Note: the PDK is modified. The flow below ran on ASAP7 with modified .lib files, in which the cells' delays, pin capacitances and power were randomly rescaled. The results are therefore not those of the original ASAP7. The other PDK files (.lef, .gds, wire RC) are unchanged.

`src/rtl/simon_pkg.sv`:
```
// Shared definitions for the SIMON byte-stream controller: data_rdy codes,
// controller FSM states and default block/key sizes.
package simon_pkg;

    localparam int SIMON_BLOCK_BITS = 32;
    localparam int SIMON_KEY_BITS   = 64;

    // Encoding of simon_module data_rdy
    typedef enum logic [1:0] {
        RDY_IDLE = 2'd0,
        RDY_PT   = 2'd1,
        RDY_KEY  = 2'd2,
        RDY_RUN  = 2'd3
    } rdy_e;

    // Controller FSM states
    typedef enum logic [2:0] {
        IDLE,
        COLLECT,
        LOAD_PT,
        LOAD_KEY,
        RUN,
        CAPTURE,
        EMIT
    } state_e;

endpackage

```
`src/rtl/simon_byte_serdes.sv`:
```
// BLOCK_BITS shift register with parallel byte write, indexed byte read and a
// 1-bit serial path. Shifting is towards bit 0: the serial output presents the
// LSB first, and serial input enters at the MSB so that after BLOCK_BITS
// shifts the first bit received sits in bit 0.
module simon_byte_serdes
    import simon_pkg::*;
#(
    parameter int BLOCK_BITS = SIMON_BLOCK_BITS,
    parameter int IDX_W      = 3
) (
    input  logic             clk,
    input  logic             reset,
    input  logic             i_clear,
    input  logic             i_load_en,
    input  logic [IDX_W-1:0] i_load_idx,
    input  logic [7:0]       i_load_byte,
    input  logic             i_shift_en,
    input  logic             i_ser_in,
    output logic             o_ser_out,
    output logic             o_ser_next,
    input  logic [IDX_W-1:0] i_rd_idx,
    output logic [7:0]       o_rd_byte
);

    localparam int NBYTES = BLOCK_BITS / 8;

    logic [BLOCK_BITS-1:0] r_data;

    // Clear has priority over a byte write, which has priority over a shift
    // NOTE: sequential state uses non-blocking assignments so every register samples pre-edge values.
    always_ff @(posedge clk or negedge reset) begin
        if (!reset) begin
            r_data <= '0;
        end else if (i_clear) begin
            r_data <= '0;
        end else if (i_load_en) begin
            for (int k = 0; k < NBYTES; k++) begin
                if (i_load_idx == IDX_W'(k)) begin
                    r_data[8*k +: 8] <= i_load_byte;
                end
            end
        end else if (i_shift_en) begin
            r_data <= {i_ser_in, r_data[BLOCK_BITS-1:1]};
        end
    end

    // Current serial bit and the one after it (lets the caller register a
    // look-ahead copy of the stream)
    assign o_ser_out  = r_data[0];
    assign o_ser_next = r_data[1];

    // Indexed byte read
    // NOTE: every output of a combinational block gets a default first, otherwise a latch is inferred.
    always_comb begin
        o_rd_byte = 8'h00;
        for (int k = 0; k < NBYTES; k++) begin
            if (i_rd_idx == IDX_W'(k)) begin
                o_rd_byte = r_data[8*k +: 8];
            end
        end
    end

endmodule

```
`src/rtl/simon_stream_ctrl.sv`:
```
// Host byte-stream front end for simon_module: gathers a plaintext block from
// host bytes, serialises it (then a zero key phase) into simon_module, waits
// for the bit-serial ciphertext and returns it to the host byte by byte.
module simon_stream_ctrl
    import simon_pkg::*;
#(
    parameter int BLOCK_BITS  = SIMON_BLOCK_BITS,
    parameter int KEY_BITS    = SIMON_KEY_BITS,
    parameter int RUN_TIMEOUT = 4095
) (
    input  logic       clk,
    input  logic       reset,
    input  logic [7:0] byte_in,
    input  logic       byte_in_valid,
    output logic       byte_in_ready,
    output logic [7:0] byte_out,
    output logic       byte_out_valid,
    input  logic       byte_out_ready,
    output logic       busy,
    output logic       err,
    output logic       sim_data,
    output logic [1:0] sim_data_rdy,
    input  logic       sim_cipher,
    input  logic       sim_valid
);

    localparam int NBYTES     = BLOCK_BITS / 8;
    localparam int BYTE_CNT_W = $clog2(NBYTES) + 1;
    localparam int BIT_CNT_W  = $clog2(KEY_BITS) + 1;
    localparam int TO_CNT_W   = $clog2(RUN_TIMEOUT) + 1;

    localparam logic [BYTE_CNT_W-1:0] BYTE_LAST = BYTE_CNT_W'(NBYTES - 1);
    localparam logic [BIT_CNT_W-1:0]  PT_LAST   = BIT_CNT_W'(BLOCK_BITS - 1);
    localparam logic [BIT_CNT_W-1:0]  KEY_LAST  = BIT_CNT_W'(KEY_BITS - 1);
    // Bit 0 of the ciphertext is taken on the RUN->CAPTURE edge, so CAPTURE
    // itself sees BLOCK_BITS-1 more bits.
    localparam logic [BIT_CNT_W-1:0]  CAP_LAST  = BIT_CNT_W'(BLOCK_BITS - 2);
    localparam logic [TO_CNT_W-1:0]   TO_LAST   = TO_CNT_W'(RUN_TIMEOUT - 1);
    localparam logic [TO_CNT_W-1:0]   TO_MAX    = '1;

    state_e                r_state;
    rdy_e                  r_sim_data_rdy;
    logic                  r_sim_data;
    logic                  r_byte_in_ready;
    logic                  r_byte_out_valid;
    logic                  r_err;
    logic [BYTE_CNT_W-1:0] r_byte_cnt;
    logic [BIT_CNT_W-1:0]  r_bit_cnt;
    logic [TO_CNT_W-1:0]   r_to_cnt;

    logic       w_in_xfer;
    logic       w_out_xfer;
    logic       w_shift_en;
    logic       w_ser_in;
    logic       w_clear;
    logic       w_ser_out;
    logic       w_ser_next;
    logic [7:0] w_rd_byte;

    assign w_in_xfer  = byte_in_valid & r_byte_in_ready;
    assign w_out_xfer = r_byte_out_valid & byte_out_ready;

    // Plaintext shifts out (zero-filling) in LOAD_PT; ciphertext shifts in
    // whenever simon_module flags a valid bit in RUN or CAPTURE.
    assign w_shift_en = (r_state == LOAD_PT)
                      | (((r_state == RUN) | (r_state == CAPTURE)) & sim_valid);
    assign w_ser_in   = (r_state == LOAD_PT) ? 1'b0 : sim_cipher;
    // Discard a short burst, and leave the register empty after the last byte
    assign w_clear    = ((r_state == CAPTURE) & ~sim_valid)
                      | ((r_state == EMIT) & w_out_xfer & (r_byte_cnt == BYTE_LAST));

    simon_byte_serdes #(
        .BLOCK_BITS (BLOCK_BITS),
        .IDX_W      (BYTE_CNT_W)
    ) u_serdes (
        .clk         (clk),
        .reset       (reset),
        .i_clear     (w_clear),
        .i_load_en   (w_in_xfer),
        .i_load_idx  (r_byte_cnt),
        .i_load_byte (byte_in),
        .i_shift_en  (w_shift_en),
        .i_ser_in    (w_ser_in),
        .o_ser_out   (w_ser_out),
        .o_ser_next  (w_ser_next),
        .i_rd_idx    (r_byte_cnt),
        .o_rd_byte   (w_rd_byte)
    );

    // Controller FSM with registered handshake and simon_module outputs
    always_ff @(posedge clk or negedge reset) begin
        if (!reset) begin
            r_state          <= IDLE;
            r_sim_data_rdy   <= RDY_IDLE;
            r_sim_data       <= 1'b0;
            r_byte_in_ready  <= 1'b0;
            r_byte_out_valid <= 1'b0;
            r_err            <= 1'b0;
            r_byte_cnt       <= '0;
            r_bit_cnt        <= '0;
            r_to_cnt         <= '0;
        end else begin
            r_err <= 1'b0;
            case (r_state)
                IDLE, COLLECT: begin
                    r_byte_in_ready <= 1'b1;
                    if (w_in_xfer) begin
                        if (r_byte_cnt == BYTE_LAST) begin
                            r_state         <= LOAD_PT;
                            r_byte_in_ready <= 1'b0;
                            r_byte_cnt      <= '0;
                            r_bit_cnt       <= '0;
                            r_sim_data_rdy  <= RDY_PT;
                            // Bit 0 lives in byte 0, which is only in the
                            // register already if this is not byte 0.
                            r_sim_data      <= (r_byte_cnt == '0) ? byte_in[0] : w_ser_out;
                        end else begin
                            r_state    <= COLLECT;
                            r_byte_cnt <= r_byte_cnt + 1'b1;
                        end
                    end
                end

                LOAD_PT: begin
                    r_bit_cnt  <= r_bit_cnt + 1'b1;
                    r_sim_data <= w_ser_next;
                    if (r_bit_cnt == PT_LAST) begin
                        r_state        <= LOAD_KEY;
                        r_bit_cnt      <= '0;
                        r_sim_data_rdy <= RDY_KEY;
                        r_sim_data     <= 1'b0;
                    end
                end

                LOAD_KEY: begin
                    r_bit_cnt <= r_bit_cnt + 1'b1;
                    if (r_bit_cnt == KEY_LAST) begin
                        r_state        <= RUN;
                        r_bit_cnt      <= '0;
                        r_to_cnt       <= '0;
                        r_sim_data_rdy <= RDY_RUN;
                    end
                end

                RUN: begin
                    if (r_to_cnt != TO_MAX) begin
                        r_to_cnt <= r_to_cnt + 1'b1;
                    end
                    if (sim_valid) begin
                        r_state   <= CAPTURE;
                        r_bit_cnt <= '0;
                    end else if (r_to_cnt == TO_LAST) begin
                        r_state         <= IDLE;
                        r_err           <= 1'b1;
                        r_sim_data_rdy  <= RDY_IDLE;
                        r_byte_in_ready <= 1'b1;
                    end
                end

                CAPTURE: begin
                    if (!sim_valid) begin
                        r_state         <= IDLE;
                        r_err           <= 1'b1;
                        r_sim_data_rdy  <= RDY_IDLE;
                        r_bit_cnt       <= '0;
                        r_byte_in_ready <= 1'b1;
                    end else begin
                        r_bit_cnt <= r_bit_cnt + 1'b1;
                        if (r_bit_cnt == CAP_LAST) begin
                            r_state          <= EMIT;
                            r_bit_cnt        <= '0;
                            r_byte_cnt       <= '0;
                            r_sim_data_rdy   <= RDY_IDLE;
                            r_byte_out_valid <= 1'b1;
                        end
                    end
                end

                EMIT: begin
                    if (w_out_xfer) begin
                        if (r_byte_cnt == BYTE_LAST) begin
                            r_state          <= IDLE;
                            r_byte_out_valid <= 1'b0;
                            r_byte_cnt       <= '0;
                            r_byte_in_ready  <= 1'b1;
                        end else begin
                            r_byte_cnt <= r_byte_cnt + 1'b1;
                        end
                    end
                end

                default: begin
                    r_state <= IDLE;
                end
            endcase
        end
    end

    // The byte index only advances on a transfer, so byte_out is stable while
    // the host stalls; it reads as zero whenever nothing is offered.
    assign byte_out       = r_byte_out_valid ? w_rd_byte : 8'h00;
    assign byte_out_valid = r_byte_out_valid;
    assign byte_in_ready  = r_byte_in_ready;
    assign busy           = (r_state != IDLE);
    assign err            = r_err;
    assign sim_data       = r_sim_data;
    assign sim_data_rdy   = r_sim_data_rdy;

endmodule
```
`config.mk`:
```
export PLATFORM = asap7
export DESIGN_NAME = simon_stream_ctrl
export DESIGN_NICKNAME = d
export VERILOG_FILES = /design/src/rtl/simon_pkg.sv /design/src/rtl/simon_byte_serdes.sv /design/src/rtl/simon_stream_ctrl.sv
export SDC_FILE = /design/constraint.sdc
export NUM_CORES = 1
export LEC_CHECK = 0
export BUFFER_PORTS_ARGS = -buffer_cell BUFx2_ASAP7_75t_R
export CORE_MARGIN = 3
export CORE_UTILIZATION = 40
export CORNER = WC
export DETAILED_ROUTE_END_ITERATION = 10
export PLACE_DENSITY = 0.59
export RECOVER_POWER = 50
export SYNTH_ARGS = -nofsm -noshare
export SYNTH_HDL_FRONTEND = slang
export SYNTH_HIERARCHICAL = 1
export SYNTH_MINIMUM_KEEP_SIZE = 0
export SYNTH_SLANG_ARGS = --single-unit
export TNS_END_PERCENT = 1
export WC_NLDM_LIB_FILES = /design/modified/asap7sc7p5t_AO_RVT_SS_nldm_211120.lib /design/modified/asap7sc7p5t_INVBUF_RVT_SS_nldm_220122.lib /design/modified/asap7sc7p5t_OA_RVT_SS_nldm_211120.lib /design/modified/asap7sc7p5t_SIMPLE_RVT_SS_nldm_211120.lib /design/modified/asap7sc7p5t_SEQ_RVT_SS_nldm_220123.lib
```
`constraint.sdc`:
```
# times in ps, capacitances in fF
create_clock -name clk -period 520 [get_ports clk]
set_clock_uncertainty 5 [all_clocks]
set_input_delay 26 -clock clk [delete_from_list [all_inputs] [get_ports clk]]
set_output_delay 26 -clock clk [all_outputs]
set_load 0.5 [all_outputs]
```
`asap7_excerpts/config.mk`:
```
# From asap7/config.mk (excerpt)
# The design's config.mk overrides what is set with ?=.
export DONT_USE_CELLS          = *x1p*_ASAP7* *xp*_ASAP7*
export DONT_USE_CELLS          += SDF* ICG*
export MIN_ROUTING_LAYER       ?= M2
export MIN_CLK_ROUTING_LAYER   ?= M4
export MAX_ROUTING_LAYER       ?= M7
```
`asap7_excerpts/tech.lef`:
```
# From asap7/lef/asap7_tech_1x_201209.lef (excerpt)
LAYER M2
  TYPE ROUTING ;
  DIRECTION HORIZONTAL ;
  WIDTH 0.018 ;
  PITCH 0.045 0.036 ;
END M2
LAYER M3
  TYPE ROUTING ;
  DIRECTION VERTICAL ;
  PITCH 0.036 ;
  WIDTH 0.018 ;
END M3
LAYER M4
  TYPE ROUTING ;
  DIRECTION HORIZONTAL ;
  PITCH 0.048 ;
  WIDTH 0.024 ;
END M4
LAYER M5
  TYPE ROUTING ;
  DIRECTION VERTICAL ;
  PITCH 0.048 ;
  WIDTH 0.024 ;
END M5
LAYER M6
  TYPE ROUTING ;
  DIRECTION HORIZONTAL ;
  PITCH 0.064 ;
  WIDTH 0.032 ;
END M6
LAYER M7
  TYPE ROUTING ;
  DIRECTION VERTICAL ;
  PITCH 0.064 ;
  WIDTH 0.032 ;
  TYPE ROUTING ;
  DIRECTION VERTICAL ;
END M7
# From asap7/lef/asap7sc7p5t_28_R_1x_220121a.lef (excerpt)
SITE asap7sc7p5t
  CLASS CORE ;
  SIZE 0.054 BY 0.270 ;
END asap7sc7p5t
```
`asap7_excerpts/setRC.tcl`:
```
# From asap7/setRC.tcl (excerpt)
# Resistance in kohm and capacitance in fF, per um of wire. Final timing uses extracted values instead.
set_layer_rc -layer M2 -resistance 4.62311E-02 -capacitance 1.84542E-01
set_layer_rc -layer M3 -resistance 3.63251E-02 -capacitance 1.53955E-01
set_layer_rc -layer M4 -resistance 2.03083E-02 -capacitance 1.89434E-01
set_layer_rc -layer M5 -resistance 1.93005E-02 -capacitance 1.71593E-01
set_layer_rc -layer M6 -resistance 1.18619E-02 -capacitance 1.76146E-01
set_layer_rc -layer M7 -resistance 1.25311E-02 -capacitance 1.47030E-01
set_wire_rc -signal -resistance 3.23151E-02 -capacitance 1.73323E-01
set_wire_rc -clock -resistance 5.13971E-02 -capacitance 1.44549E-01
```
`asap7_excerpts/modified/cells.lib`:
```
/* modified .lib (not the original values) */
/* Excerpt of the modified library that the flow read. It holds, for a selection of cell families,
   the type with the most total area after synthesis (run 1). Some cells of the worst setup path
   after layout (run 1) are included. Some of that path's arcs have their delay table, with only the
   index points near the path's slews and loads. Further tables are examples, with their first few
   index points only. All files have the units and conditions of the first. Everything else is left
   out. */
/* /design/modified/asap7sc7p5t_AO_RVT_SS_nldm_211120.lib (modified) */
library (asap7sc7p5t_AO_RVT_SS_nldm_211120) {
  delay_model : table_lookup;
  capacitive_load_unit (1,ff);
  leakage_power_unit : "1pW";
  time_unit : "1ps";
  voltage_unit : "1V";
  nom_voltage : 0.63;
  lu_table_template (delay_template_7x7_x1) {
    variable_1 : input_net_transition;
    variable_2 : total_output_net_capacitance;
  }
  power_lut_template (power_template_7x7_x1) {
    variable_1 : input_transition_time;
    variable_2 : total_output_net_capacitance;
  }
  cell (AOI21x1_ASAP7_75t_R) {
    area : 0.11664;
    leakage_power () {
      value : 1682.16;
    }
    pin (Y) {
      direction : output;
      function : "(!A1 * !B) + (!A2 * !B)";
      timing () {
        related_pin : "A1";
        timing_sense : negative_unate;
        timing_type : combinational;
        cell_rise (delay_template_7x7_x1) {
          index_1 ("5, 10");
          index_2 ("0.36, 0.72, 1.44");
          values ( \
            "9.99693, 12.0372, 15.9657", \
            "10.9837, 13.0389, 17.0242" \
          );
        }
      }
      internal_power () {
        related_pin : "B";
        when : "(!A1 * !A2)";
        rise_power (power_template_7x7_x1) {
          index_1 ("5, 10, 20");
          index_2 ("0.36, 0.72");
          values ( \
            "0.186606, 0.188891", \
            "0.18339, 0.184602", \
            "0.179679, 0.180872" \
          );
        }
      }
    }
    pin (A1) {
      direction : input;
      capacitance : 0.998566;
      rise_capacitance : 0.990186;
      fall_capacitance : 0.998566;
    }
    pin (A2) {
      direction : input;
      capacitance : 0.858791;
      rise_capacitance : 0.858791;
      fall_capacitance : 0.85661;
    }
    pin (B) {
      direction : input;
      capacitance : 1.03436;
      rise_capacitance : 1.03436;
      fall_capacitance : 1.03231;
    }
  }
}
/* /design/modified/asap7sc7p5t_INVBUF_RVT_SS_nldm_220122.lib (modified) */
library (asap7sc7p5t_INVBUF_RVT_SS_nldm_211120) {
  lu_table_template (delay_template_7x7_x1) {
    variable_1 : input_net_transition;
    variable_2 : total_output_net_capacitance;
  }
  cell (BUFx2_ASAP7_75t_R) {
    area : 0.0729;
    leakage_power () {
      value : 1320.13;
    }
    pin (Y) {
      direction : output;
      function : "A";
      timing () {
        related_pin : "A";
        timing_sense : positive_unate;
        timing_type : combinational;
        cell_fall (delay_template_7x7_x1) {
          index_1 ("10, 20");
          index_2 ("1.44, 2.88");
          values ( \
            "30.8093, 35.6731", \
            "34.6063, 39.4873" \
          );
        }
      }
    }
    pin (A) {
      direction : input;
      capacitance : 0.349485;
      rise_capacitance : 0.349485;
      fall_capacitance : 0.349399;
    }
  }
  cell (INVx1_ASAP7_75t_R) {
    area : 0.04374;
    leakage_power () {
      value : 650.585;
    }
    pin (Y) {
      direction : output;
      function : "!A";
      timing () {
        related_pin : "A";
        timing_sense : negative_unate;
        timing_type : combinational;
        cell_rise (delay_template_7x7_x1) {
          index_1 ("40, 80");
          index_2 ("5.76, 11.52, 23.04");
          values ( \
            "52.5795, 87.4164, 157.11", \
            "67.0116, 101.957, 171.43" \
          );
        }
      }
    }
    pin (A) {
      direction : input;
      capacitance : 0.4688;
      rise_capacitance : 0.4688;
      fall_capacitance : 0.468271;
    }
  }
}
/* /design/modified/asap7sc7p5t_OA_RVT_SS_nldm_211120.lib (modified) */
library (asap7sc7p5t_OA_RVT_SS_nldm_211120) {
  lu_table_template (delay_template_7x7_x1) {
    variable_1 : input_net_transition;
    variable_2 : total_output_net_capacitance;
  }
  power_lut_template (power_template_7x7_x1) {
    variable_1 : input_transition_time;
    variable_2 : total_output_net_capacitance;
  }
  cell (OA21x2_ASAP7_75t_R) {
    area : 0.10206;
    leakage_power () {
      value : 1771.93;
    }
    pin (Y) {
      direction : output;
      function : "(A1 * B) + (A2 * B)";
      timing () {
        related_pin : "A2";
        timing_sense : positive_unate;
        timing_type : combinational;
        cell_fall (delay_template_7x7_x1) {
          index_1 ("20, 40, 80");
          index_2 ("1.44, 2.88");
          values ( \
            "30.5879, 34.6153", \
            "35.3014, 39.3086", \
            "43.1904, 47.3482" \
          );
        }
      }
      internal_power () {
        related_pin : "B";
        when : "(!A1 * A2)";
        rise_power (power_template_7x7_x1) {
          index_1 ("5, 10, 20");
          index_2 ("1.44, 2.88");
          values ( \
            "0.150043, 0.156634", \
            "0.147944, 0.154303", \
            "0.144398, 0.150156" \
          );
        }
      }
    }
    pin (A1) {
      direction : input;
      capacitance : 0.374494;
      rise_capacitance : 0.371082;
      fall_capacitance : 0.374494;
    }
    pin (A2) {
      direction : input;
      capacitance : 0.396335;
      rise_capacitance : 0.396335;
      fall_capacitance : 0.395766;
    }
    pin (B) {
      direction : input;
      capacitance : 0.388074;
      rise_capacitance : 0.388074;
      fall_capacitance : 0.383649;
    }
  }
}
/* /design/modified/asap7sc7p5t_SIMPLE_RVT_SS_nldm_211120.lib (modified) */
library (asap7sc7p5t_SIMPLE_RVT_SS_nldm_211120) {
  lu_table_template (delay_template_7x7_x1) {
    variable_1 : input_net_transition;
    variable_2 : total_output_net_capacitance;
  }
  cell (AND2x2_ASAP7_75t_R) {
    area : 0.08748;
    leakage_power () {
      value : 1739.01;
    }
    pin (Y) {
      direction : output;
      function : "(A * B)";
      timing () {
        related_pin : "B";
        timing_sense : positive_unate;
        timing_type : combinational;
        cell_fall (delay_template_7x7_x1) {
          index_1 ("5, 10, 20");
          index_2 ("1.44, 2.88, 5.76");
          values ( \
            "23.9231, 27.882, 34.5368", \
            "25.3121, 29.2627, 35.9492", \
            "28.3152, 32.2639, 38.9657" \
          );
        }
      }
    }
    pin (A) {
      direction : input;
      capacitance : 0.317722;
      rise_capacitance : 0.317722;
      fall_capacitance : 0.310379;
    }
    pin (B) {
      direction : input;
      capacitance : 0.348175;
      rise_capacitance : 0.34782;
      fall_capacitance : 0.348175;
    }
  }
  cell (NAND2x1_ASAP7_75t_R) {
    area : 0.08748;
    leakage_power () {
      value : 1142.29;
    }
    pin (Y) {
      direction : output;
      function : "(!A) + (!B)";
      timing () {
        related_pin : "A";
        timing_sense : negative_unate;
        timing_type : combinational;
        cell_rise (delay_template_7x7_x1) {
          index_1 ("5, 10, 20");
          index_2 ("0.72, 1.44, 2.88");
          values ( \
            "11.0202, 14.5146, 21.3561", \
            "12.2307, 15.7551, 22.625", \
            "14.8352, 18.3382, 25.2083" \
          );
        }
      }
    }
    pin (A) {
      direction : input;
      capacitance : 0.712172;
      rise_capacitance : 0.712172;
      fall_capacitance : 0.687163;
    }
    pin (B) {
      direction : input;
      capacitance : 0.711822;
      rise_capacitance : 0.711751;
      fall_capacitance : 0.711822;
    }
  }
  cell (NOR2x1_ASAP7_75t_R) {
    area : 0.08748;
    leakage_power () {
      value : 879.144;
    }
    pin (Y) {
      direction : output;
      function : "(!A * !B)";
      timing () {
        related_pin : "A";
        timing_sense : negative_unate;
        timing_type : combinational;
        cell_rise (delay_template_7x7_x1) {
          index_1 ("5, 10, 20");
          index_2 ("0.72, 1.44");
          values ( \
            "13.5264, 18.037", \
            "15.1095, 19.6536", \
            "17.8501, 22.4281" \
          );
        }
      }
    }
    pin (A) {
      direction : input;
      capacitance : 0.968411;
      rise_capacitance : 0.940485;
      fall_capacitance : 0.968411;
    }
    pin (B) {
      direction : input;
      capacitance : 0.984324;
      rise_capacitance : 0.984324;
      fall_capacitance : 0.982549;
    }
  }
  cell (OR2x2_ASAP7_75t_R) {
    area : 0.08748;
    pin (Y) {
      direction : output;
      function : "(A) + (B)";
      timing () {
        related_pin : "B";
        timing_sense : positive_unate;
        timing_type : combinational;
        cell_rise (delay_template_7x7_x1) {
          index_1 ("40, 80, 160");
          index_2 ("2.88, 5.76");
          values ( \
            "43.1584, 52.8576", \
            "53.9155, 63.707", \
            "69.0003, 79.1139" \
          );
        }
      }
    }
    pin (A) {
      direction : input;
      capacitance : 0.350045;
      rise_capacitance : 0.343836;
      fall_capacitance : 0.350045;
    }
    pin (B) {
      direction : input;
      capacitance : 0.360248;
      rise_capacitance : 0.360248;
      fall_capacitance : 0.359503;
    }
  }
  cell (OR4x1_ASAP7_75t_R) {
    area : 0.10206;
    leakage_power () {
      value : 764.383;
    }
    pin (Y) {
      direction : output;
      function : "(A) + (B) + (C) + (D)";
    }
    pin (A) {
      direction : input;
      capacitance : 0.409951;
      rise_capacitance : 0.409951;
      fall_capacitance : 0.407866;
    }
    pin (B) {
      direction : input;
      capacitance : 0.377311;
      rise_capacitance : 0.372576;
      fall_capacitance : 0.377311;
    }
    pin (C) {
      direction : input;
      capacitance : 0.374331;
      rise_capacitance : 0.368481;
      fall_capacitance : 0.374331;
    }
    pin (D) {
      direction : input;
      capacitance : 0.38846;
      rise_capacitance : 0.381315;
      fall_capacitance : 0.38846;
    }
  }
  cell (TIEHIx1_ASAP7_75t_R) {
    area : 0.04374;
    leakage_power () {
      value : 1.18495;
    }
    pin (H) {
      direction : output;
      function : "1";
    }
  }
  cell (XNOR2x1_ASAP7_75t_R) {
    area : 0.17496;
    leakage_power () {
      value : 2160.36;
    }
    pin (Y) {
      direction : output;
      function : "(A * B) + (!A * !B)";
      timing () {
        related_pin : "A";
        timing_sense : positive_unate;
        timing_type : combinational;
        when : "B";
        cell_rise (delay_template_7x7_x1) {
          index_1 ("5, 10, 20");
          index_2 ("0.72, 1.44, 2.88");
          values ( \
            "27.9677, 31.3376, 36.8611", \
            "29.3894, 32.681, 38.4068", \
            "32.7913, 35.9615, 41.5531" \
          );
        }
      }
    }
    pin (A) {
      direction : input;
      capacitance : 1.12841;
      rise_capacitance : 1.11873;
      fall_capacitance : 1.12841;
    }
    pin (B) {
      direction : input;
      capacitance : 1.13556;
      rise_capacitance : 1.13089;
      fall_capacitance : 1.13556;
    }
  }
}
/* /design/modified/asap7sc7p5t_SEQ_RVT_SS_nldm_220123.lib (modified) */
library (asap7sc7p5t_SEQ_RVT_SS_nldm_220123) {
  lu_table_template (delay_template_7x7) {
    variable_1 : input_net_transition;
    variable_2 : total_output_net_capacitance;
  }
  power_lut_template (passive_power_template_7x1) {
    variable_1 : input_transition_time;
  }
  cell (DFFASRHQNx1_ASAP7_75t_R) {
    area : 0.37908;
    leakage_power () {
      value : 5566.1;
    }
    pin (QN) {
      direction : output;
      function : "IQN";
      timing () {
        related_pin : "CLK";
        timing_sense : non_unate;
        timing_type : rising_edge;
        cell_fall (delay_template_7x7) {
          index_1 ("20, 40");
          index_2 ("0.72, 1.44, 2.88, 5.76");
          values ( \
            "77.2911, 85.7067, 98.4897, 116.98", \
            "83.5059, 91.9206, 104.712, 123.19" \
          );
        }
      }
    }
    pin (CLK) {
      direction : input;
      capacitance : 0.299448;
      rise_capacitance : 0.299448;
      fall_capacitance : 0.299043;
      internal_power () {
        when : "(!D * !RESETN * !SETN * !QN)";
        rise_power (passive_power_template_7x1) {
          index_1 ("5, 10");
          values ( \
            "0.225004, 0.223338" \
          );
        }
      }
    }
    pin (D) {
      direction : input;
      capacitance : 0.36419;
      rise_capacitance : 0.36419;
      fall_capacitance : 0.359968;
    }
    pin (RESETN) {
      direction : input;
      capacitance : 0.485777;
      rise_capacitance : 0.485777;
      fall_capacitance : 0.483736;
    }
    pin (SETN) {
      direction : input;
      capacitance : 0.708223;
      rise_capacitance : 0.708223;
      fall_capacitance : 0.707871;
    }
    ff (IQN,IQNN) {
      clear : "!SETN";
      clocked_on : "CLK";
      next_state : "!D";
      preset : "!RESETN";
    }
  }
}
```
The following results are with the modified .lib, not the original.
== Cells and area after synthesis (run 1), for the excerpt's cell types ==
{| class="wikitable"
|+ Instances and area
! library cell !! number !! total area (sq um)
|-
| DFFASRHQNx1 || 64 || 24.261
|-
| OA21x2 || 47 || 4.797
|-
| AOI21x1 || 35 || 4.082
|-
| NAND2x1 || 33 || 2.887
|-
| BUFx2 || 33 || 2.406
|-
| AND2x2 || 20 || 1.750
|-
| INVx1 || 39 || 1.706
|-
| OR4x1 || 14 || 1.429
|-
| NOR2x1 || 13 || 1.137
|-
| OR2x2 || 12 || 1.050
|-
| XNOR2x1 || 1 || 0.175
|-
| TIEHIx1 || 2 || 0.087
|-
| types not in the excerpt (24) || 170 || 20.645
|-
| total || 483 || 66.412
|}

== Slew, load and delay along the final worst setup path (run 1) ==
Loads are pin plus wire capacitance. Wire resistance can move a delay away from a plain table lookup.

* Path type: register -> output
* Launch clock arrival: 88.2 ps

{| class="wikitable"
|+ Arcs
! library cell !! pins !! edges !! input wire delay (ps) !! slew at the input (ps) !! output load (fF) !! cell delay (ps) !! arrival at the output (ps)
|-
| DFFASRHQNx1 || CLK -> QN || rise -> fall || 0.0 || 27.9 || 2.83 || 100.4 || 188.6
|-
| INVx1 || A -> Y || fall -> rise || 0.1 || 53.8 || 9.60 || 79.9 || 268.6
|-
| OR2x2 || B -> Y || rise -> rise || 1.8 || 141.9 || 4.49 || 71.0 || 341.4
|-
| OAI22x1 || B1 -> Y || rise -> fall || 0.5 || 42.3 || 1.07 || 18.2 || 360.1
|-
| OA21x2 || A2 -> Y || fall -> fall || 0.2 || 24.3 || 0.67 || 29.4 || 389.7
|-
| AND2x2 || B -> Y || fall -> fall || 0.1 || 10.5 || 0.56 || 23.0 || 412.8
|-
| BUFx2 || A -> Y || fall -> fall || 0.0 || 11.5 || 1.03 || 30.0 || 442.8
|}

* Data arrival time: 442.9 ps
* Required time: 489.0 ps
* Setup slack: 46.1 ps

The following results are with the modified .lib, not the original.
==> results of run 1 <==
[through the flow]
stage / power (mW) / cell area [µm²]
2_1_floorplan: 0.633 / 69.1
3_3_place_gp: 0.653 / 69.7
3_5_place_dp: 0.656 / 69.7
4_1_cts: 0.739 / 72.4
5_1_grt: 0.769 / 72.3
6_report: 0.736 / 72.3
[report_power, final]
part	total, mW	internal, mW	leakage [nW]	switching, mW
registers	0.223	0.179	205	0.0443
logic	0.431	0.236	404	0.195
clock network	0.0817	0.0498	20.9	0.0319
[layout make-up]
cell class | count | area, µm²
sequential | 64 | 24.3
fill | 828 | 87.3
clock inverter | 2 | 0.117
inverter | 42 | 1.94
timing repair buffer | 49 | 4.08
multi-input combinational | 322 | 34.9
clock buffer | 13 | 1.60
tie | 64 | 2.80
tap | 92 | 2.68
[state kept, by name (all words and copies together), names as in the netlist]
| name | count |
|---|---|
| r_bit_cnt | 7 |
| u_serdes/r_data | 32 |
| r_state | 3 |
| byte_in_ready | 1 |
| byte_out_valid | 1 |
| sim_data_rdy | 2 |
| r_byte_cnt | 3 |
| sim_data | 1 |
| err | 1 |
| r_to_cnt | 13 |
[layer usage]
metal  up-vias  global-route usage [%]  part of all wire, %
M5           0                    1.51                  2.9
M6           0                       0                    0
M4          40                    1.00                  6.3
M2        2652                    11.2                   43
M3         230                    8.83                   48
M7           -                       0                    0
M1        1767                       -                    -
[Yosys cell counts (3+ instances only)]
| library cell | count | share of area, % |
|---|---|---|
| AOI21x1_ASAP7_75t_R | 35 | 6.1 |
| AND4x1_ASAP7_75t_R | 7 | 1.1 |
| BUFx3_ASAP7_75t_R | 10 | 1.3 |
| DFFASRHQNx1_ASAP7_75t_R | 64 | 37 |
| BUFx12f_ASAP7_75t_R | 5 | 2.0 |
| AO221x1_ASAP7_75t_R | 11 | 2.4 |
| OAI21x1_ASAP7_75t_R | 25 | 4.4 |
| OAI22x1_ASAP7_75t_R | 13 | 2.9 |
| BUFx6f_ASAP7_75t_R | 4 | 0.88 |
| OR4x1_ASAP7_75t_R | 14 | 2.2 |
| NOR2x1_ASAP7_75t_R | 13 | 1.7 |
| OR5x1_ASAP7_75t_R | 3 | 0.53 |
| OA22x2_ASAP7_75t_R | 23 | 5.0 |
| AND3x1_ASAP7_75t_R | 9 | 1.2 |
| BUFx2_ASAP7_75t_R | 33 | 3.6 |
| INVx1_ASAP7_75t_R | 39 | 2.6 |
| OA211x2_ASAP7_75t_R | 8 | 1.4 |
| OA21x2_ASAP7_75t_R | 47 | 7.2 |
| OR3x1_ASAP7_75t_R | 15 | 2.0 |
| NAND2x1_ASAP7_75t_R | 33 | 4.3 |
| AND2x2_ASAP7_75t_R | 20 | 2.6 |
| NOR2x2_ASAP7_75t_R | 3 | 0.66 |
| AO21x1_ASAP7_75t_R | 22 | 2.9 |
| OR2x2_ASAP7_75t_R | 12 | 1.6 |
[path summary, 6_finish.rpt]
| kind | slack, ps | cells past startpoint | start | endpoint |
|---|---|---|---|---|
| worst min-delay path | 7 | 5 | byte_out_ready | byte_in_ready$_DFFE_PN0P_ |
| worst max-delay path | 46 | 6 | r_byte_cnt[1]$_DFFE_PN0P_ | byte_out[3] |
| min in group asynchronous | 82 | 4 | reset | r_bit_cnt[6]$_DFFE_PN0P_ |
| worst min register to register | 66 | 1 | u_serdes/r_data[2]$_DFFE_PN0P_ | u_serdes/r_data[2]$_DFFE_PN0P_ |
| max in group asynchronous | 357 | 4 | reset | u_serdes/r_data[19]$_DFFE_PN0P_ |
| worst max register to register | 69 | 6 | r_bit_cnt[1]$_DFFE_PN0P_ | r_to_cnt[7]$_DFFE_PN0P_ |
[cell families (layout without fill, tap and decap cells)]
family,after synthesis,after routing,synth area share [%]
other cells,2,64,0.132
simple gates,131,131,18.3
buf+inv,95,106,10.8
compound gates,189,189,33.7
flops,64,64,36.5
xor+xnor,2,2,0.505
[what timing repair did]
| item | 4_1_cts | 5_1_grt |
|---|---|---|
| hold endpoints to repair | 94 | 0 |
| endpoints found under the setup margin | 0 | 5 |
| resized for setup | 0 | 1 |
| hold buffers | 13 | 0 |
[critical path, delay by kind of cell (launching register included)]
kind / cells / cell delay (ps)
and+or+nand+nor: 2 / 94
buffers and inverters: 2 / 110
AOI/OAI and AO/OA: 2 / 48
DFF: 1 / 100
==> implementation parameters, run 1 <==
Parameter                              Value

Run status
  Outcome ... finished, violations left
  Violations in the final reports ... slew limit

Routing
  Number of routed nets with antenna violations ... 0
  Average wire per standard cell ... roughly 2.1 µm
  Detailed-route vias per instance ... 7.24
  Number of vias in the routed layout ... about 4,700
  Count of unresolved DRC violations after routing ... 0
  Number of search-and-repair iterations in the first detailed-routing pass ... 4
  Detailed Route WL ... 1380 µm
  Wl on M2 ... approximately 600 µm
  Starting DRT DRC Count ... 131
  M3 wirelength from detailed routing ... around 660 µm
  Detail Route M4 WL ... around 87 µm

Global route
  Largest net degree at the start of global routing ... 65
  Global-route wire length before repair ... between 2000 and 2500 µm
  All-Layer GR Usage ... between 4 and 5%
  Total global routing overflow ... 0
  Vias in the first global route ... around 4,200

Pwr
  Reported leakage power ... 630 nW
  Maximum resistive drop on vdd ... 2.10 mV
  PwrDens ... 10,200 nW/µm²

Placed design
  Placed wire-length estimate after detailed placement ... 1010 µm
  Port-buffer cells ... 28
  Placed Cells incl. Taps ... between 600 and 700
  Pre-CTS worst setup slack ... 69.7 ps
  Routability Congestion ... around 0.54

Floorplanning
  Row count ... 46
  Core Box Area ... between 150 and 200 µm²
  Number of ports placed on the die boundary ... 29
  Die Span Y ... 18.9 µm
  Die Outline Area ... 357 µm²
  Initial core utilization ... 41.6%
  Width of the chip ... 18.9 µm

Clock network
  Clock-pin slew reported for the worst setup and hold paths after clock tree synthesis ... 28 ps
  Clk sink count ... 64
  Worst skew pair latency ... roughly 90 ps
  Post-CTS Setup Repair Bufs ... 0
  Cell at the root of the clock tree ... BUFx4_ASAP7_75t_R
  Max H-tree Level ... 3
  TritonCTS Buffers ... 9
  CTS tree ... done
  Buffer levels on the longest clock path ... 2

Logic synthesis
  Yosys Warn Count ... 33
  Share of flip-flops with an asynchronous set or reset ... 100%
  Synthesis-stage register bit count ... 64
  Post-synthesis cell area ... around 66 µm²
  Netlist cell types ... 36
  Post-synthesis sequential area ratio ... 36.5%
  Post-Syn Area per Cell ... approximately 0.14 µm²
  Predominant post-synthesis flop cell ... DFFASRHQNx1_ASAP7_75t_R
  Synthesized instance count ... 483

Setup path
  CP arrival ... 443 ps
  Critical-path cell list ... INVx1, OR2x2, OAI22x1, OA21x2, AND2x2, BUFx2
  Type of the worst setup path ... reg -> out
  Crit path required time ... 489 ps
  Maximum fanout along the worst path ... 15
  Max stage delay cell, worst path ... DFFASRHQNx1_ASAP7_75t_R
  Crit-path max cell delay ... 100 ps
  Worst Setup End Kind ... output port
  Critical path launch point type ... flop

Layout
  Net count of the finished layout ... 566
  Most frequent cells in the layout ... DFFASRHQNx1_ASAP7_75t_R (64), TIEHIx1_ASAP7_75t_R (64), OA21x2_ASAP7_75t_R (47), BUFx2_ASAP7_75t_R (43), INVx1_ASAP7_75t_R (38)
  Post-route core utilization ... 45.3%
  Area added between synthesis and finish ... 8.94%
  Diode insertion count for antenna repair ... 0
  Final std cells w/o fill ... approximately 650
  Share of cells above drive strength 1 ... 33.5%

Timing
  Time the worst path needs with I/O delays and setup ... ~470 ps
  Setup slack of the critical path after layout ... about 46 ps
  Final period utilization ... approximately nine tenths
  Final Setup Violations ... 0
  Worst Hold Margin ... between 6 and 7 ps
  Total count of hold-check failures in the final report ... 0
  RSZ-0062 raised after global routing ... no
  Post-route setup TNS ... 0 ps
  Normalized max-slew margin ... -9.99%
  Tightest Pin Transition ... 352 ps
  Maximum achievable frequency ... 2.11 GHz
  Number of slew-limit violations in the final report ... 65

Flow run
  Maximum Capacitance Violations ... 0

Hold path
  Worst min-delay path class ... in -> reg
Note: power is estimated with default switching activity, not from simulation.
==> inputs of run 2 (changes only) <==
- PLACE_DENSITY: 0.59 -> 0.61
- clock period: 520 -> 420 ps (I/O delays scaled with it)
The following results are with the modified .lib, not the original.
==> run 2 against run 1 <==
The flow finishes with violations (setup timing). Non-clock buffer count increased by 34. Register-to-register slack got worse by 69 ps. Cell count increased by 5.6%. Global-route usage increased by 0.27 points. Hold slack improved by 3.2 ps. Die area unchanged. Cell area increased by 8.4%. Power increased by 40%. Largest power group unchanged. Sequential share of layout area decreased by 2.6 points. Setup slack got worse by 46 ps. Combinational power increased by 51%. Critical path depth unchanged.
==> implementation parameters, run 2 (same netlist as run 1, synthesis figures left out) <==
Parameter                              Value

Timing
  Setup slack of the critical path after layout ... -0.0439 ps
  RSZ-0062 raised after global routing ... yes
  Time the worst path needs with I/O delays and setup ... 420 ps
  Final Setup Violations ... 1
  Normalized max-slew margin ... 44.8%
  Final period utilization ... 100%
  Number of slew-limit violations in the final report ... 0
  Maximum achievable frequency ... 2.38 GHz
  Tightest Pin Transition ... around 180 ps
  Total count of hold-check failures in the final report ... 0

Pwr
  Portion of total power attributed to combinational logic ... 63.3%
  Net switching share of the total power ... 34.5%
  Maximum resistive drop on vdd ... 3.02 mV
  Reg power frac ... roughly a quarter
  Psw ... about 350 µW
  Clk pwr share ... around 10%
  PwrDens ... ~13,000 nW/µm²
  Power Internal ... 673 µW
  Reported leakage power ... around 750 nW

Run status
  Violations in the final reports ... setup timing
  Outcome ... finished, violations left

Layout
  Register name with the most flops ... u_serdes/r_data
  Area taken by flip-flops and latches ... 24.3 µm²
  Net count of the finished layout ... 601
  Registers with the highest flip-flop counts ... u_serdes/r_data: 32 flops, r_to_cnt: 13 flops, r_bit_cnt: 7 flops
  Final std cells w/o fill ... 684
  Footprint of the multi-input gates ... about 35 µm²
  Share of cells above drive strength 1 ... 38.0%
  Number of flip-flops under the largest register name ... 32
  Fillers ... 808
  Diode insertion count for antenna repair ... 0
  Finished Cell Area ... 78.4 µm²
  Area added between synthesis and finish ... 18.0%
  Most frequent cells in the layout ... DFFASRHQNx1_ASAP7_75t_R (64), TIEHIx1_ASAP7_75t_R (64), OA21x2_ASAP7_75t_R (47), BUFx6f_ASAP7_75t_R (43), BUFx2_ASAP7_75t_R (40)

Clock network
  TritonCTS Buffers ... 9
  Max H-tree Level ... 3
  Clock-pin slew reported for the worst setup and hold paths after clock tree synthesis ... about 31 ps
  Cell at the root of the clock tree ... BUFx4_ASAP7_75t_R
  Worst skew pair latency ... approximately 90 ps
  Clk sink count ... 64
  Buffer levels on the longest clock path ... 2
  CTS tree ... done

Floorplanning
  Core Box Area ... 160 µm²
  Die Span Y ... 18.9 µm
  Number of ports placed on the die boundary ... 29
  Die Outline Area ... 357 µm²
  Initial core utilization ... 41.6%
  Width of the chip ... between 15 and 20 µm
  Row count ... 46

Routing
  Starting DRT DRC Count ... 153
  Detailed-route vias per instance ... 7.23
  Average wire per standard cell ... 2.10 µm
  Count of unresolved DRC violations after routing ... 0
  Number of routed nets with antenna violations ... 0
  Detailed Route WL ... roughly 1400 µm
  Number of vias in the routed layout ... ~4,900
  Number of search-and-repair iterations in the first detailed-routing pass ... 4

Global route
  All-Layer GR Usage ... under 10%
  Global-route wire length before repair ... 2320 µm
  Total global routing overflow ... 0
  Vias in the first global route ... 4,419
  Largest net degree at the start of global routing ... 43

Setup path
  CP arrival ... 500 ps
  Cell repeated most along the worst path ... OR4x1_ASAP7_75t_R
  Kind of cell with the highest combined delay on the critical path ... simple AND/OR/NAND/NOR gates
  Max stage delay cell, worst path ... DFFASRHQNx1_ASAP7_75t_R
  Worst Setup End Kind ... flop
  Maximum fanout along the worst path ... 6
  Crit-path max cell delay ... between 100 and 150 ps
  Type of the worst setup path ... reg -> reg
  Critical-path cell list ... OR4x1, OR2x2, OA211x2, OR4x1, OR3x1, AND2x2
  Combined buffer and inverter count along the critical path ... 0
  Crit path required time ... 500 ps
  Critical path launch point type ... flop

Placed design
  Placed wire-length estimate after detailed placement ... 1070 µm
  Area post-placement ... 74.0 µm²
  Placed Cells incl. Taps ... roughly 650
  Routability Congestion ... around 0.55
  Port-buffer cells ... 28

Flow run
  Maximum Capacitance Violations ... 0

Hold path
  Worst min-delay path class ... in -> reg
## run 2: cell count changes in the layout (fill, tap and decap cells not counted), moves of 2 or more
| cell | before | now |
|---|---|---|
| BUFx6f_ASAP7_75t_R | 7 | 43 |
| BUFx2_ASAP7_75t_R | 43 | 40 |
| AND2x4_ASAP7_75t_R | 1 | 6 |
| AND2x2_ASAP7_75t_R | 20 | 15 |
| INVx4_ASAP7_75t_R | 1 | 3 |
| BUFx8_ASAP7_75t_R | 2 | 4 |
| INVx1_ASAP7_75t_R | 38 | 36 |
## run 2: routing by layer
metal	share of wire (%)	vias to the layer above	wire, µm	track usage, %
M5	2.6	0	38	1.57
M7	0	-	0	0
M3	49	281	702	9.19
M2	41	2789	591	12.0
M1	-	1840	-	-
M4	7.4	34	106	1.11
M6	0	0	0	0
## run 2: per-stage QoR
stage | util [%] | total power [mW] | setup WS, ps | hold slack, ps | TNS [ps]
2_1_floorplan | - | 0.784 | -34.2 | -9.42 | -640
4_1_cts | 48.4 | 0.991 | -1.43 | 6.69 | -4.10
6_report | 49.1 | 1.03 | -0.0439 | 10.1 | -0.0439
5_1_grt | 49.1 | 1.07 | -13.2 | 6.29 | -96.0
3_3_place_gp | 46.3 | 0.870 | 4.83 | 65.1 | 0
3_5_place_dp | 46.3 | 0.875 | 1.02 | 65.8 | 0
## run 2: worst paths after layout
kind,startpoint,to,slack (ps),depth (start not counted)
worst max-delay path,r_to_cnt[4]$_DFFE_PN0P_,r_state[1]$_DFFE_PN0P_,-0.04,6
worst min-delay path,byte_in[7],u_serdes/r_data[7]$_DFFE_PN0P_,10,5
worst max register to register,r_to_cnt[4]$_DFFE_PN0P_,r_state[1]$_DFFE_PN0P_,-0.04,6
worst min register to register,sim_data_rdy[0]$_DFFE_PN0P_,sim_data_rdy[0]$_DFFE_PN0P_,66,1
max in group asynchronous,reset,u_serdes/r_data[15]$_DFFE_PN0P_,305,5
min in group asynchronous,reset,r_bit_cnt[3]$_DFFE_PN0P_,60,5
## run 2: worst min-delay path, delay by kind of cell
kind	cells	cell delay, ps
buffers and inverters	2	51
AO/OA/AOI/OAI	2	39
AND/OR/NAND/NOR	1	18
## run 2: timing repair
action	CTS	global route
hold buffers	16	0
setup buffers	1	1
hold endpoints to repair	67	0
endpoints found under the setup margin	9	20
gates cloned	0	1
pin swaps	2	13
resized for setup	8	21
## run 2: power by group through the flow
stage               Sequential (mW)  Combinational (mW)  Clock, mW
CTS                           0.271               0.612      0.107
detailed placement            0.274               0.601          0
global placement              0.274               0.596          0
floorplan                     0.263               0.521          0
finish                        0.272               0.651      0.105
global route                  0.276               0.684      0.113
## run 2: cell type report
class | count | area share (%)
Clock buffer | 14 | 2.16
Clock inverter | 2 | 0.167
Inverter | 42 | 2.59
Multi-Input combinational cell | 323 | 45.2
Sequential cell | 64 | 30.9
Tap cell | 92 | 3.42
Tie cell | 64 | 3.57
Timing Repair Buffer | 83 | 12.0
